File: src/rtl/adder_tree_ctrl.sv
// Frame sequencer for the line adder tree: gates accepted lines into the tree,
// accumulates each returned line sum, and hands the frame sum to the consumer.
module adder_tree_ctrl #(
  parameter int PIXEL_SIZE = 8,
  parameter int LINE_SIZE  = 16,
  parameter int NUM_LINES  = 16,
  localparam int ELEM_W = 2*PIXEL_SIZE,
  localparam int LINE_W = $clog2(LINE_SIZE) + ELEM_W,
  localparam int SUM_W  = LINE_W + $clog2(NUM_LINES),
  localparam int CNT_W  = $clog2(NUM_LINES+1)
) (
  input  logic                        CLK,
  input  logic                        RST_N,
  input  logic                        start,
  input  logic                        line_valid,
  input  logic [LINE_SIZE*ELEM_W-1:0] line_in,
  output logic                        line_ready,
  output logic [LINE_SIZE*ELEM_W-1:0] tree_line_out,
  input  logic [LINE_W-1:0]           tree_sum_in,
  output logic [SUM_W-1:0]            frame_sum,
  output logic                        frame_valid,
  input  logic                        frame_ready,
  output logic                        busy,
  output logic [CNT_W-1:0]            line_cnt
);

  typedef enum logic [1:0] {IDLE, FEED, DONE} state_t;

  localparam logic [CNT_W-1:0] CNT_FULL = CNT_W'(NUM_LINES);

  state_t           state;
  state_t           state_nxt;
  logic             accept;
  logic             vld_p1;
  logic [SUM_W-1:0] acc;

  // Line sums are bounded by construction, so plain zero-extended addition never wraps.
  function automatic logic [SUM_W-1:0] acc_add(input logic [SUM_W-1:0] a,
                                               input logic [LINE_W-1:0] s);
    return a + SUM_W'(s);
  endfunction

  always_ff @(posedge CLK) begin
    if (!RST_N) state <= IDLE;
    else        state <= state_nxt;
  end

  always_comb begin
    state_nxt   = state;
    line_ready  = 1'b0;
    frame_valid = 1'b0;
    case (state)
      IDLE: begin
        if (start) state_nxt = FEED;
      end
      FEED: begin
        line_ready = (line_cnt < CNT_FULL);
        if ((line_cnt == CNT_FULL) && vld_p1) state_nxt = DONE;
      end
      DONE: begin
        frame_valid = 1'b1;
        if (frame_ready) state_nxt = IDLE;
      end
      default: state_nxt = IDLE;
    endcase
  end

  assign accept        = line_valid & line_ready;
  assign tree_line_out = accept ? line_in : '0;
  assign busy          = (state != IDLE);
  assign frame_sum     = acc;

  // stage p0 -> p1: accepted line enters the tree; its sum returns one cycle later
  always_ff @(posedge CLK) begin
    if (!RST_N) begin
      acc      <= '0;
      line_cnt <= '0;
      vld_p1   <= 1'b0;
    end else begin
      case (state)
        IDLE: begin
          vld_p1 <= 1'b0;
          if (start) begin
            acc      <= '0;
            line_cnt <= '0;
          end
        end
        FEED: begin
          vld_p1 <= accept;
          if (accept) line_cnt <= line_cnt + CNT_W'(1);
          if (vld_p1) acc <= acc_add(acc, tree_sum_in);
        end
        default: vld_p1 <= 1'b0;
      endcase
    end
  end

  a_cnt_bound: assert property (@(posedge CLK) disable iff (!RST_N) line_cnt <= CNT_FULL);
  a_valid_idle: assert property (@(posedge CLK) disable iff (!RST_N)
                                 (state == IDLE) |-> (!line_ready && !frame_valid));

endmodule
File: config.mk
export PLATFORM = asap7
export DESIGN_NAME = adder_tree_ctrl
export DESIGN_NICKNAME = d
export VERILOG_FILES = /design/src/rtl/adder_tree_ctrl.sv
export SDC_FILE = /design/constraint.sdc
export NUM_CORES = 1
export LEC_CHECK = 0
export ABC_AREA = 1
export BUFFER_PORTS_ARGS = -buffer_cell BUFx2_ASAP7_75t_R
export CAP_MARGIN = 20
export CORE_AREA = 1 1 18.4 18.6
export CORNER = BC
export DETAILED_ROUTE_END_ITERATION = 10
export DIE_AREA = 0 0 19.4 19.6
export HOLD_SLACK_MARGIN = 6.0
export PLACE_DENSITY = 0.57
export SYNTH_ARGS = -nofsm -noshare
export SYNTH_HDL_FRONTEND = slang
export SYNTH_SLANG_ARGS = --single-unit
File: constraint.sdc
# times in ps, capacitances in fF
create_clock -name CLK -period 290 [get_ports CLK]
set_input_delay 58 -clock CLK [delete_from_list [all_inputs] [get_ports CLK]]
set_output_delay 58 -clock CLK [all_outputs]
set_load 10 [all_outputs]
File: asap7_excerpts/config.mk
# From asap7/config.mk (excerpt)
# A value set with ?= is a default, which the design's own settings replace.
export DONT_USE_CELLS          = *x1p*_ASAP7* *xp*_ASAP7*
export DONT_USE_CELLS          += SDF* ICG*
export PLACE_DENSITY ?= 0.60
export MIN_ROUTING_LAYER       ?= M2
export MIN_CLK_ROUTING_LAYER   ?= M4
export MAX_ROUTING_LAYER       ?= M7
File: asap7_excerpts/tech.lef
# From asap7/lef/asap7_tech_1x_201209.lef (excerpt)
LAYER M1
  TYPE ROUTING ;
  DIRECTION VERTICAL ;
  PITCH 0.036 ;
  WIDTH 0.018 ;
END M1
LAYER M2
  TYPE ROUTING ;
  DIRECTION HORIZONTAL ;
  WIDTH 0.018 ;
  PITCH 0.045 0.036 ;
END M2
LAYER M3
  TYPE ROUTING ;
  DIRECTION VERTICAL ;
  PITCH 0.036 ;
  WIDTH 0.018 ;
END M3
LAYER M4
  TYPE ROUTING ;
  DIRECTION HORIZONTAL ;
  PITCH 0.048 ;
  WIDTH 0.024 ;
END M4
LAYER M5
  TYPE ROUTING ;
  DIRECTION VERTICAL ;
  PITCH 0.048 ;
  WIDTH 0.024 ;
END M5
LAYER M6
  TYPE ROUTING ;
  DIRECTION HORIZONTAL ;
  PITCH 0.064 ;
  WIDTH 0.032 ;
END M6
LAYER M7
  TYPE ROUTING ;
  DIRECTION VERTICAL ;
  PITCH 0.064 ;
  WIDTH 0.032 ;
  TYPE ROUTING ;
  DIRECTION VERTICAL ;
END M7
# From asap7/lef/asap7sc7p5t_28_R_1x_220121a.lef (excerpt)
SITE asap7sc7p5t
  CLASS CORE ;
  SIZE 0.054 BY 0.270 ;
END asap7sc7p5t
File: asap7_excerpts/setRC.tcl
# From asap7/setRC.tcl (excerpt)
# kohm/um and fF/um, for estimates until the routed wires are extracted.
set_layer_rc -layer M2 -resistance 4.62311E-02 -capacitance 1.84542E-01
set_layer_rc -layer M3 -resistance 3.63251E-02 -capacitance 1.53955E-01
set_layer_rc -layer M4 -resistance 2.03083E-02 -capacitance 1.89434E-01
set_layer_rc -layer M5 -resistance 1.93005E-02 -capacitance 1.71593E-01
set_layer_rc -layer M6 -resistance 1.18619E-02 -capacitance 1.76146E-01
set_layer_rc -layer M7 -resistance 1.25311E-02 -capacitance 1.47030E-01
set_wire_rc -signal -resistance 3.23151E-02 -capacitance 1.73323E-01
set_wire_rc -clock -resistance 5.13971E-02 -capacitance 1.44549E-01
File: asap7_excerpts/cells.lib
/* Excerpt of the cell library that the flow read, with its values unchanged. Cells: for some kinds
   of gate, the type with the most total area after synthesis (run 1). It also covers part of the
   worst setup path after layout (run 1). Some of that path's arcs have their delay table, in full.
   The other tables are samples, cut to their first index points. All files have the units and
   conditions of the first. Other cells, attributes and tables are omitted. */
/* asap7/lib/NLDM/asap7sc7p5t_AO_RVT_FF_nldm_211120.lib.gz */
library (asap7sc7p5t_AO_RVT_FF_nldm_211120) {
  delay_model : table_lookup;
  capacitive_load_unit (1,ff);
  leakage_power_unit : "1pW";
  time_unit : "1ps";
  voltage_unit : "1V";
  nom_temperature : 0;
  nom_voltage : 0.77;
  operating_conditions (PVT_0P77V_0C) {
    process : 1;
    temperature : 0;
    voltage : 0.77;
  }
  cell (AOI21x1_ASAP7_75t_R) {
    area : 0.11664;
    leakage_power () {
      value : 80.7926;
    }
    pin (Y) {
      direction : output;
      function : "(!A1 * !B) + (!A2 * !B)";
    }
    pin (A1) {
      direction : input;
      capacitance : 1.23979;
    }
    pin (A2) {
      direction : input;
      capacitance : 1.08977;
    }
    pin (B) {
      direction : input;
      capacitance : 1.24162;
    }
  }
}
/* asap7/lib/NLDM/asap7sc7p5t_INVBUF_RVT_FF_nldm_220122.lib.gz */
library (asap7sc7p5t_INVBUF_RVT_FF_nldm_211120) {
  lu_table_template (delay_template_7x7_x1) {
    variable_1 : input_net_transition;
    variable_2 : total_output_net_capacitance;
  }
  cell (BUFx24_ASAP7_75t_R) {
    area : 0.4374;
    pin (Y) {
      direction : output;
      function : "A";
      timing () {
        related_pin : "A";
        timing_sense : positive_unate;
        timing_type : combinational;
        cell_rise (delay_template_7x7_x1) {
          index_1 ("5, 10, 20, 40, 80, 160, 320");
          index_2 ("23.04, 46.08, 92.16, 184.32, 368.64, 737.28, 1474.56");
          values ( \
            "19.8052, 24.1223, 31.8917, 46.6641, 75.8059, 133.944, 250.153", \
            "21.3724, 25.6943, 33.4537, 48.2315, 77.3716, 135.515, 251.734", \
            "24.3274, 28.6375, 36.3983, 51.1771, 80.3234, 138.469, 254.673", \
            "29.2686, 33.5996, 41.4029, 56.19, 85.3422, 143.464, 259.675", \
            "36.0142, 40.4219, 48.2804, 63.1409, 92.2775, 150.425, 266.573", \
            "44.6759, 49.2876, 57.2761, 72.1015, 101.2, 159.52, 275.603", \
            "55.2209, 60.1839, 68.4429, 83.4131, 112.452, 170.593, 287.557" \
          );
        }
      }
    }
    pin (A) {
      direction : input;
      capacitance : 2.60735;
    }
  }
  cell (INVx2_ASAP7_75t_R) {
    area : 0.05832;
    pin (Y) {
      direction : output;
      function : "!A";
      timing () {
        related_pin : "A";
        timing_sense : negative_unate;
        timing_type : combinational;
        cell_rise (delay_template_7x7_x1) {
          index_1 ("5, 10, 20, 40, 80, 160, 320");
          index_2 ("1.44, 2.88, 5.76, 11.52, 23.04, 46.08, 92.16");
          values ( \
            "4.89116, 6.83512, 10.7036, 18.2808, 33.4802, 63.7118, 124.294", \
            "6.27745, 8.52927, 12.3304, 19.9639, 35.1223, 65.3697, 125.889", \
            "8.25895, 11.2629, 15.8389, 23.4689, 38.5453, 68.7406, 129.233", \
            "10.978, 14.9511, 21.1601, 30.3434, 45.7047, 75.9444, 136.188", \
            "14.7425, 20.1642, 28.4331, 40.8575, 59.4439, 89.9515, 150.031", \
            "20.3441, 27.3995, 38.5863, 55.3843, 80.322, 117.479, 178.268", \
            "28.7247, 38.2065, 52.6754, 75.2637, 109.333, 159.068, 234.122" \
          );
        }
      }
    }
    pin (A) {
      direction : input;
      capacitance : 1.32045;
    }
  }
}
/* asap7/lib/NLDM/asap7sc7p5t_SIMPLE_RVT_FF_nldm_211120.lib.gz */
library (asap7sc7p5t_SIMPLE_RVT_FF_nldm_250407) {
  power_lut_template (power_template_7x7) {
    variable_1 : input_transition_time;
    variable_2 : total_output_net_capacitance;
  }
  cell (AND3x1_ASAP7_75t_R) {
    area : 0.08748;
    cell_leakage_power : 64.4823;
    leakage_power () {
      value : 64.4823;
    }
    pin (Y) {
      direction : output;
      function : "(A * B * C)";
      internal_power () {
        related_pin : "C";
        rise_power (power_template_7x7) {
          index_1 ("5, 10, 20");
          index_2 ("0.72, 1.44");
          values ( \
            "0.362125, 0.371959", \
            "0.351447, 0.361175", \
            "0.34154, 0.347904" \
          );
        }
      }
    }
    pin (A) {
      direction : input;
      capacitance : 0.653322;
    }
    pin (B) {
      direction : input;
      capacitance : 0.612447;
    }
    pin (C) {
      direction : input;
      capacitance : 0.645417;
    }
  }
}
/* asap7/lib/NLDM/asap7sc7p5t_SEQ_RVT_FF_nldm_220123.lib */
library (asap7sc7p5t_SEQ_RVT_FF_nldm_220123) {
  power_lut_template (passive_power_template_7x1) {
    variable_1 : input_transition_time;
  }
  cell (DFFHQNx1_ASAP7_75t_R) {
    area : 0.2916;
    leakage_power () {
      value : 150.698;
    }
    pin (QN) {
      direction : output;
      function : "IQN";
    }
    pin (CLK) {
      direction : input;
      capacitance : 0.52201;
      internal_power () {
        when : "(!D * !QN)";
        fall_power (passive_power_template_7x1) {
          index_1 ("5, 10");
          values ( \
            "0.729938, 0.724046" \
          );
        }
      }
    }
    pin (D) {
      direction : input;
      capacitance : 0.62135;
    }
    ff (IQN,IQNN) {
      clocked_on : "CLK";
      next_state : "!D";
    }
  }
}
# ---- Cells and area after synthesis (run 1), for the excerpt's cell types
# lib_cell count total_area_um2
set synth_cells_by_type {}
lappend synth_cells_by_type {AND3x1 264 23.095}
lappend synth_cells_by_type {DFFHQNx1 32 9.331}
lappend synth_cells_by_type {AOI21x1 51 5.949}
lappend synth_cells_by_type {INVx2 17 0.991}
lappend synth_cells_by_type {{other types (28)} 387 34.657}
lappend synth_cells_by_type {total 751 74.023}

# ---- Worst setup path after layout (run 1), arc by arc
# With extracted wires. A load is pins plus wire; the timer also models wire resistance, so a delay can differ from the table's value at that load.
dict set report layout_path_start {
  path_type {reg-to-output}
  launch_clk_at_ps 42.1
}
# lib_cell pins edges wire_delay_in_ps input_transition_ps fanout load_cap_fF cell_delay_ps out_arrival_ps
set layout_arcs {}
lappend layout_arcs {DFFHQNx1 CLK->QN rise->fall 0.0 17.7 2 2.22 42.5 84.6}
lappend layout_arcs {INVx2 A->Y fall->rise 0.2 21.9 5 4.98 14.9 99.6}
lappend layout_arcs {AND3x4 A->Y rise->rise 0.5 20.3 5 8.53 27.8 127.9}
lappend layout_arcs {BUFx24 A->Y rise->rise 0.7 20.5 129 100.15 25.3 153.9}
lappend layout_arcs {AND3x1 A->Y rise->rise 55.0 174.2 1 1.11 37.2 246.2}
lappend layout_arcs {BUFx3 A->Y rise->rise 0.1 14.0 1 11.14 22.3 268.6}
dict set report layout_path_end {
  arrival_ps 271.1
  t_required_ps 232.0
  path_slack_ps -39.1
}

==> impl_summary.txt, run 1 <==
----------------------------------------------------
[Run status]
  Outcome ... finished, violations left
  Violated checks ... negative setup slack

[Power and ir drop]
  Overall power consumption ... 959 uW
  Leakage power total ... 86.2 nW
  Power density over the cells ... 7980 mW/mm^2
  Peak VDD IR ... 2400 uV

[Critical path]
  CP bufs+invs ... 3
  Worst setup slack for register-to-register paths ... 39 ps
  Slowest stage cell on the critical path ... DFFHQNx1_ASAP7_75t_R
  Number of stages on the worst setup path ... 5
  CP Cell Sequence ... INVx2 > AND3x4 > BUFx24 > AND3x1 > BUFx3
  Endpoint of the worst setup timing path ... tree_line_out[213]
  Worst Setup End Kind ... output pin
  Arrival time at the worst endpoint ... 271 ps
  Crit path launch type ... register
  Maximum net fanout on the critical path ... 129
  Endpoint of the lowest-slack register-to-register path ... frame_sum[18]$_SDFFE_PN0P_
  Delay-heaviest family, CP ... simple AND/OR/NAND/NOR gates
  Critical path start-end classification ... reg2out
  R2R depth ... 9
  Crit path from ... state[0]$_SDFFE_PN0P_
  Required time of the critical path ... 232 ps
  Origin of the critical flop-to-flop path ... frame_sum[1]$_SDFFE_PN0P_
  Stage delay of the slowest cell on the critical path ... 42 ps

[Clock network]
  Latest clock arrival within the worst-skew pair ... 42 ps
  # H-tree levels ... 2
  Number of clock buffers inserted by TritonCTS ... 5
  Clock Root Buffer ... BUFx4_ASAP7_75t_R
  Clock transition at the registers of the reported paths ... 18 ps
  Clock tree from TritonCTS ... built
  Max clock buf depth ... 2
  Clock net sink count ... 32
  CTS Hold Buffers Added ... 0

[Routing]
  Final wirelength ... 4710 um
  Routed WL per cell ... 3.34 um
  Antenna Violating Nets Remaining ... 0
  Pre-Repair DR Iteration Count ... 4
  DRC Markers ... 0
  Total number of vias ... 9718
  Number of DRC violations after detailed-routing iteration 0 ... 291
  Routed via count divided by cell count ... 6.90

[Global routing]
  Pin count of the biggest net entering global routing ... 130
  Grt ovf ... 0
  Via count of the first global-routing pass ... 9021
  Tot GR Track Use ... 0.141
  Global-route wire length before repair ... 6300 um

[Run]
  Max-cap viol count ... 0

[Placed design]
  Pre-CTS setup slack ... 19.1 ps
  Count of input and output buffers ... 568
  Dpl hpwl ... 4110 um
  Placer congestion estimate ... 0.684

[Synth]
  Share of synthesized registers carrying an async set or reset ... 0
  Area share of and/or/nand/nor cells after synthesis ... 0.504
  Adder-cell share of the synthesized area ... 0.00808
  Most used standard cell by instance count after synthesis ... AND3x1_ASAP7_75t_R
  Most used standard cells in the synthesized netlist ... AND3x1_ASAP7_75t_R (264), INVx1_ASAP7_75t_R (71), BUFx2_ASAP7_75t_R (62)
  Total of warnings raised by yosys ... 1
  Number of instances in the synthesized netlist ... 751
  Seq cells post-synth ... 32
  Netlist Area Pre-Place ... 74.0 um^2
  Parity-gate share of the synthesized area counting xor and xnor cells ... 0.0437
  Count of different cell masters after synthesis ... 32
  Seq/Total Area, Yosys ... 0.126
  Cell accounting for the most synthesized area ... AND3x1_ASAP7_75t_R
  Total nets after synthesis ... 1033
  Top area cells in the synthesized netlist ... AND3x1_ASAP7_75t_R (31%), DFFHQNx1_ASAP7_75t_R (13%), AOI21x1_ASAP7_75t_R (8.0%), OAI21x1_ASAP7_75t_R (6.6%), NAND2x1_ASAP7_75t_R (6.5%)
  Predominant post-synthesis flop cell ... DFFHQNx1_ASAP7_75t_R
  Synthesized area per cell ... 0.0986 um^2
  Fraction of post-synthesis cell area in the top cell type by area ... 0.312
  Compound-cell area share of the yosys netlist ... 0.197
  Combinational family with the most area after synthesis ... simple AND/OR/NAND/NOR gates

[STA]
  Count of final hold-check violations ... 0
  Slew Limit Headroom ... 0.453
  Final number of setup-violating endpoints ... 83
  Timing-limited maximum frequency ... 3040 MHz
  Max-slew violation count ... 0
  Crit share post-route ... 1.13
  Clock period minus worst slack ... 329 ps
  Setup total negative slack ... -2161 ps
  Clock skew ... 2.64 ps
  Post-layout worst setup margin ... -39.1 ps
  Unrepaired setup endpoints after global routing ... yes
  Slew @ Worst Pin ... 175 ps

[Die]
  Std-Cell Rows ... 64
  Total Die Area ... 380 um^2
  I/O pin cnt ... 569
  Die W ... 19.4 um
  Initial Util ... 0.247
  Placeable core region ... 300 um^2
  Overall die height ... 19.6 um

[Cells and area]
  Number of diodes ... 0
  Synth-to-Final Area Change ... 62.4%
  Post-layout nets ... 1561
  Share of cells above drive strength 1 ... 0.545

[Hold path]
  Min-delay worst type ... in2reg

----------------------------------------------------
==> layout make-up <==
cell class	count	area [um^2]
Clock buffer	8	1.09
Fill cell	1806	179
Inverter	91	4.32
Multi-Input combinational cell	565	55.9
Sequential cell	32	9.35
Tap cell	128	3.73
Timing Repair Buffer	584	45.9
==> layer usage <==
layer,GRT usage,vias up,routed length [um]
M7,0,-,0
M2,0.251,4844,1490
M4,0.143,380,936
M5,0.0936,14,530
M1,-,3571,-
M6,0,2,0
M3,0.224,907,1750
==> cell usage in the layout, fill, tap and decap left out, types with 11 or more instances in the layout <==
cell,count
BUFx3_ASAP7_75t_R,140
XOR2x2_ASAP7_75t_R,11
AOI21x1_ASAP7_75t_R,51
BUFx2_ASAP7_75t_R,432
INVx2_ASAP7_75t_R,17
OAI21x1_ASAP7_75t_R,42
DFFHQNx1_ASAP7_75t_R,31
INVx1_ASAP7_75t_R,71
NOR2x1_ASAP7_75t_R,38
NAND2x1_ASAP7_75t_R,55
AND3x1_ASAP7_75t_R,263
AND2x2_ASAP7_75t_R,31
AO21x1_ASAP7_75t_R,16
==> where the power goes <==
group	leakage, nW	internal, mW	switching, mW
registers	5.31	0.171	0.00389
clock network	0.924	0.0958	0.0666
logic	79.9	0.213	0.409
total	86.2	0.480	0.479
==> sequential cells by signal, indices dropped and copies added, names as in the netlist <==
| name | count |
|---|---|
| frame_sum | 24 |
| state | 2 |
| vld_p1 | 1 |
| line_cnt | 5 |
==> cell families after synthesis <==
family	after synthesis
flip-flops	32
AND/OR/NAND/NOR	412
XOR/XNOR	20
buffers and inverters	154
adder cells (fa/ha/maj)	4
AO/OA/AOI/OAI	129
==> worst min-delay path by stage <==
stage	slack, ps	start	endpoint	cells past startpoint
global route	40	RST_N	frame_sum[2]$_SDFFE_PN0P_	2
detailed placement	44	line_cnt[3]$_SDFFE_PN0P_	line_cnt[3]$_SDFFE_PN0P_	2
floorplan	43	line_cnt[3]$_SDFFE_PN0P_	line_cnt[3]$_SDFFE_PN0P_	2
CTS	39	RST_N	state[1]$_SDFFE_PN0P_	2
finish	41	RST_N	frame_sum[2]$_SDFFE_PN0P_	2
global placement	44	line_cnt[3]$_SDFFE_PN0P_	line_cnt[3]$_SDFFE_PN0P_	2
==> through the flow <==
stage          utilization  hold WS (ps)  instance area [um^2]  std cells
2_1_floorplan            -          42.6                  74.0        751
3_3_place_gp         0.389          43.8                   117       1397
3_5_place_dp         0.389          43.6                   117       1397
4_1_cts              0.393          39.3                   118       1406
5_1_grt              0.401          39.9                   120       1408
6_report             0.401          40.7                   120       1408
==> timing repair <==
action / 4_1_cts / 5_1_grt
resized for setup: 1 / 143
endpoints found under the setup margin: 76 / 164
endpoints found under the hold margin: 0 / 0
pin swaps: 0 / 18
setup buffers: 1 / 2
No activity file was read; power rests on OpenSTA's default activity.
==> run 2, diff against run 1 <==
Settings changed: CORE_AREA 1 1 18.4 18.6 to 1 1 18.3 18.5, DIE_AREA 0 0 19.4 19.6 to 0 0 19.3 19.5, PLACE_DENSITY 0.57 to 0.59.
Clock period 290 ps to 285 ps, I/O delays scaled along.
==> impl_summary.txt, run 2 (same netlist as run 1, synthesis figures left out) <==
----------------------------------------------------
[Power and ir drop]
  Proportion of total power due to net switching ... 0.499
  Part of the power in registers ... 0.180
  Internal power component ... 498 uW
  Power density over the cells ... 8300 mW/mm^2
  Proportion of power drawn by the clock network ... 0.187
  Sw Pwr ... 495 uW
  Peak VDD IR ... 2110 uV
  Combinational share of power ... 0.633
  Leakage power total ... 83.4 nW

[Cells and area]
  Number of diodes ... 0
  Most used cells in the layout excluding fill and tap cells ... BUFx2_ASAP7_75t_R (556), AND3x1_ASAP7_75t_R (262), INVx1_ASAP7_75t_R (71)
  Synth-to-Final Area Change ... 61.6%
  Number of filler instances in the final layout ... 1696
  Share of cells above drive strength 1 ... 0.550
  Most common library cell in the layout ignoring fill and taps ... BUFx2_ASAP7_75t_R
  Post-layout nets ... 1575
  Number of flip-flops under the largest register name ... 24

[Run status]
  Outcome ... completed

[STA]
  Final number of setup-violating endpoints ... 0
  Max-slew violation count ... 0
  Crit share post-route ... 0.985
  Unrepaired setup endpoints after global routing ... yes
  Clock skew ... 2.49 ps
  Count of final hold-check violations ... 0
  Worst hold margin ... 38.6 ps
  Timing-limited maximum frequency ... 3560 MHz
  Clock period minus worst slack ... 281 ps
  Slew @ Worst Pin ... 100 ps
  Setup total negative slack ... 0 ps
  Slew Limit Headroom ... 0.687

[Global routing]
  Global-route wire length before repair ... 5990 um
  Tot GR Track Use ... 0.134
  Via count of the first global-routing pass ... 8946
  Pin count of the biggest net entering global routing ... 60
  Grt ovf ... 0

[Clock network]
  Latest clock arrival within the worst-skew pair ... 43 ps
  Max clock buf depth ... 2
  Number of clock buffers inserted by TritonCTS ... 5
  Clock transition at the registers of the reported paths ... 19 ps
  Clock net sink count ... 32
  Clock tree from TritonCTS ... built
  # H-tree levels ... 2
  Clock Root Buffer ... BUFx4_ASAP7_75t_R

[Critical path]
  CP Cell Sequence ... INVx2 > AND3x4 > BUFx3 > AND3x1 > BUFx2
  CP bufs+invs ... 3
  Maximum net fanout on the critical path ... 21
  Slowest stage cell on the critical path ... DFFHQNx1_ASAP7_75t_R
  Origin of the critical flop-to-flop path ... frame_sum[1]$_SDFFE_PN0P_
  Critical path start-end classification ... reg2out
  Endpoint of the lowest-slack register-to-register path ... frame_sum[18]$_SDFFE_PN0P_
  Stage delay of the slowest cell on the critical path ... 42 ps
  Crit path from ... state[0]$_SDFFE_PN0P_
  Arrival time at the worst endpoint ... 224 ps
  Required time of the critical path ... 228 ps
  R2R depth ... 9
  Worst Setup End Kind ... output pin
  Delay-heaviest family, CP ... buffers and inverters
  Crit path launch type ... register
  Worst setup slack for register-to-register paths ... 40 ps

[Routing]
  Total number of vias ... 10000
  Antenna Violating Nets Remaining ... 0
  Pre-Repair DR Iteration Count ... 4
  DRC Markers ... 0
  Routed WL per cell ... 3.15 um
  Final wirelength ... 4470 um
  Number of DRC violations after detailed-routing iteration 0 ... 215
  Routed via count divided by cell count ... 7.06

[Die]
  Initial Util ... 0.249
  Total Die Area ... 376 um^2
  I/O pin cnt ... 569
  Placeable core region ... 298 um^2
  Die W ... 19.3 um
  Overall die height ... 19.5 um
  Std-Cell Rows ... 64

[Placed design]
  Dpl hpwl ... 3860 um
  Placer congestion estimate ... 0.703
  Count of input and output buffers ... 568

[Hold path]
  Launch instance of the worst min-delay path ... RST_N
  Min-delay worst type ... in2reg
  Min-Delay Path Depth ... 2
  Endpoint of the worst hold-timing path ... frame_sum[5]$_SDFFE_PN0P_

[Run]
  Max-cap viol count ... 0

----------------------------------------------------
## run 2: how the worst max path moves through the flow
stage / cells past startpoint / slack [ps] / to
final: 5 / 4 / tree_line_out[229]
after global routing: 5 / -2 / tree_line_out[239]
after CTS: 5 / 0.6 / tree_line_out[2]
after detailed placement: 12 / 16 / frame_sum[20]$_SDFFE_PN0P_
after global placement: 12 / 16 / frame_sum[20]$_SDFFE_PN0P_
after floorplan: 6 / 24 / tree_line_out[246]
## run 2: final cells by class
| class | instances | area (um^2) | share of cell area |
|---|---|---|---|
| multi-input combinational | 567 | 56.2 | 0.470 |
| inverter | 91 | 4.32 | 0.0361 |
| tap | 128 | 3.73 | 0.0312 |
| clock buffer | 7 | 1.18 | 0.00987 |
| timing repair buffer | 596 | 44.8 | 0.374 |
| clock inverter | 1 | 0.0729 | 0.000609 |
| sequential | 32 | 9.35 | 0.0781 |
## run 2: worst register-to-register path: stages (launching register included)
cell	delay, ps
DFFHQNx1_ASAP7_75t_R	50
INVx2_ASAP7_75t_R	18
FAx1_ASAP7_75t_R	41
NOR3x2_ASAP7_75t_R	27
OAI21x1_ASAP7_75t_R	31
OAI21x1_ASAP7_75t_R	18
AND2x2_ASAP7_75t_R	21
OAI21x1_ASAP7_75t_R	9
NAND2x1_ASAP7_75t_R	8
AOI21x1_ASAP7_75t_R	9
## run 2: power groups by stage
stage	Sequential (mW)	Combinational, mW	Clock (mW)
global route	0.179	0.644	0.193
detailed placement	0.185	0.615	0
floorplan	0.185	0.424	0
CTS	0.179	0.622	0.188
global placement	0.185	0.614	0
finish	0.179	0.629	0.186
## run 2: per-stage QoR
step | setup slack [ps] | instance area (um^2) | power, mW | cells | util
after global routing | -2.22 | 120 | 1.02 | 1422 | 0.402
after floorplan | 23.6 | 74.0 | 0.609 | 751 | -
final | 4.14 | 120 | 0.994 | 1422 | 0.402
after CTS | 0.618 | 119 | 0.990 | 1416 | 0.399
after global placement | 16.3 | 117 | 0.800 | 1405 | 0.393
after detailed placement | 15.7 | 117 | 0.800 | 1405 | 0.393
## run 2: per-layer routing
layer / vias up / wire length (um) / global-route usage / share of wire
M2: 5080 / 1440 / 0.261 / 0.32
M7: - / 0 / 0 / 0
M3: 989 / 1660 / 0.213 / 0.37
M5: 0 / 507 / 0.0858 / 0.11
M6: 0 / 0 / 0 / 0
M4: 375 / 866 / 0.117 / 0.19
M1: 3601 / - / - / -
## run 2: repair_timing
action | in CTS | in global routing
setup endpoints to repair | 240 | 116
gates resized for setup | 4 | 14
setup buffers | 1 | 6
hold buffers | 0 | 0
cloned | 2 | 0
==> run 3, diff against run 2 <==
Settings changed: BUFFER_PORTS_ARGS -buffer_cell BUFx2_ASAP7_75t_R to -buffer_cell BUFx3_ASAP7_75t_R.
==> impl_summary.txt, run 3 (same netlist as run 1, synthesis figures left out) <==
----------------------------------------------------
[Global routing]
  Pin count of the biggest net entering global routing ... 45
  Via count of the first global-routing pass ... 8824
  Global-route wire length before repair ... 6030 um
  Tot GR Track Use ... 0.136
  Grt ovf ... 0

[Power and ir drop]
  Part of the power in registers ... 0.172
  Proportion of power drawn by the clock network ... 0.177
  Leakage power total ... 97.8 nW
  Proportion of total power due to net switching ... 0.474
  Peak VDD IR ... 2880 uV
  Combinational share of power ... 0.651
  Sw Pwr ... 494 uW
  Power density over the cells ... 8170 mW/mm^2
  Internal power component ... 548 uW
  Overall power consumption ... 1.04 mW

[Die]
  Die W ... 19.3 um
  I/O pin cnt ... 569
  Initial Util ... 0.249
  Overall die height ... 19.5 um
  Std-Cell Rows ... 64
  Total Die Area ... 376 um^2
  Placeable core region ... 298 um^2

[Clock network]
  Clock Root Buffer ... BUFx4_ASAP7_75t_R
  Latest clock arrival within the worst-skew pair ... 43 ps
  Clock tree from TritonCTS ... built
  CTS Hold Buffers Added ... 0
  Clock net sink count ... 32
  Number of clock buffers inserted by TritonCTS ... 5
  Clock transition at the registers of the reported paths ... 18 ps
  Max clock buf depth ... 2
  # H-tree levels ... 2

[Critical path]
  Worst Setup End Kind ... output pin
  Maximum net fanout on the critical path ... 32
  Arrival time at the worst endpoint ... 224 ps
  Required time of the critical path ... 228 ps
  Crit path launch type ... register
  Critical path start-end classification ... reg2out

[Routing]
  Number of DRC violations after detailed-routing iteration 0 ... 214
  Routed via count divided by cell count ... 6.91
  Routed WL per cell ... 3.17 um
  Routed length on M2 ... 1470 um
  Routed M3 length ... 1640 um
  Antenna Violating Nets Remaining ... 0
  Total number of vias ... 9814
  Final wirelength ... 4510 um
  M4 routed WL ... 854 um
  DRC Markers ... 0
  Pre-Repair DR Iteration Count ... 4

[STA]
  Setup total negative slack ... 0 ps
  Clock period minus worst slack ... 281 ps
  Unrepaired setup endpoints after global routing ... no
  Timing-limited maximum frequency ... 3560 MHz
  Slew Limit Headroom ... 0.531
  Final number of setup-violating endpoints ... 0
  Worst hold margin ... 34.3 ps
  Clock skew ... 2.55 ps
  Count of final hold-check violations ... 0
  Crit share post-route ... 0.985
  Max-slew violation count ... 0
  Slew @ Worst Pin ... 150 ps

[Hold path]
  Min-delay worst type ... in2reg

[Placed design]
  Count of input and output buffers ... 568
  Dpl hpwl ... 3870 um
  Placer congestion estimate ... 0.703

[Cells and area]
  Post-route core utilization ... 0.428
  Number of flip-flops under the largest register name ... 24
  Share of cells above drive strength 1 ... 0.550
  Synth-to-Final Area Change ... 72.2%
  Most common library cell in the layout ignoring fill and taps ... BUFx3_ASAP7_75t_R
  Number of filler instances in the final layout ... 1671
  Most used cells in the layout excluding fill and tap cells ... BUFx3_ASAP7_75t_R (582), AND3x1_ASAP7_75t_R (262), INVx1_ASAP7_75t_R (71)
  Number of diodes ... 0
  Post-layout nets ... 1574

[Run status]
  Outcome ... completed

[Run]
  Max-cap viol count ... 0

----------------------------------------------------
[run 3: per-stage QoR]
| stage | setup WS (ps) | instance area, um^2 | cells |
|---|---|---|---|
| final | 4.27 | 127 | 1421 |
| after global routing | 0.239 | 127 | 1421 |
| after CTS | 4.18 | 127 | 1415 |
| after detailed placement | 17.7 | 125 | 1404 |
| after global placement | 19.1 | 125 | 1404 |
| after floorplan | 23.6 | 74.0 | 751 |
[run 3: worst paths after layout]
kind              cells past startpoint  slack (ps)                          to                 startpoint
setup / recovery                      5           4            tree_line_out[9]      state[0]$_SDFFE_PN0P_
hold / removal                        2          34   frame_sum[1]$_SDFFE_PN0P_                      RST_N
setup reg to reg                      9          35  frame_sum[18]$_SDFFE_PN0P_  frame_sum[1]$_SDFFE_PN0P_
hold reg to reg                       2          45    line_cnt[3]$_SDFFE_PN0P_   line_cnt[3]$_SDFFE_PN0P_
[run 3: layout make-up]
| cell class | instances | area, um^2 | share of cell area |
|---|---|---|---|
| clock buffers | 7 | 1.18 | 0.00926 |
| repair buffers | 595 | 52.7 | 0.414 |
| flip-flops and latches | 32 | 9.35 | 0.0733 |
| clock inverters | 1 | 0.0729 | 0.000572 |
| well taps | 128 | 3.73 | 0.0293 |
| inverters | 91 | 4.32 | 0.0339 |
| multi-input cells | 567 | 56.1 | 0.440 |
[run 3: critical path, stage by stage, from the launching register on]
cell	delay (ps)
DFFHQNx1_ASAP7_75t_R	42
INVx2_ASAP7_75t_R	17
AND3x4_ASAP7_75t_R	30
BUFx6f_ASAP7_75t_R	24
AND3x1_ASAP7_75t_R	31
BUFx3_ASAP7_75t_R	25
[run 3: power groups by stage]
stage	registers, mW	clock network (mW)	logic, mW
2_1_floorplan	0.185	0	0.424
3_3_place_gp	0.185	0	0.670
3_5_place_dp	0.185	0	0.670
4_1_cts	0.179	0.187	0.676
5_1_grt	0.179	0.191	0.696
6_report	0.179	0.185	0.679
[run 3: per-layer routing]
metal	GRT usage	vias to the layer above
M1	-	3600
M2	0.269	4881
M3	0.210	960
M4	0.113	369
M5	0.0933	4
M6	0	0
M7	0	-
[run 3: timing repair]
action,in CTS,in global routing
resized for setup,1,2
setup buffers,1,6
pin swaps,0,0
endpoints found under the setup margin,174,66
cloned,2,0
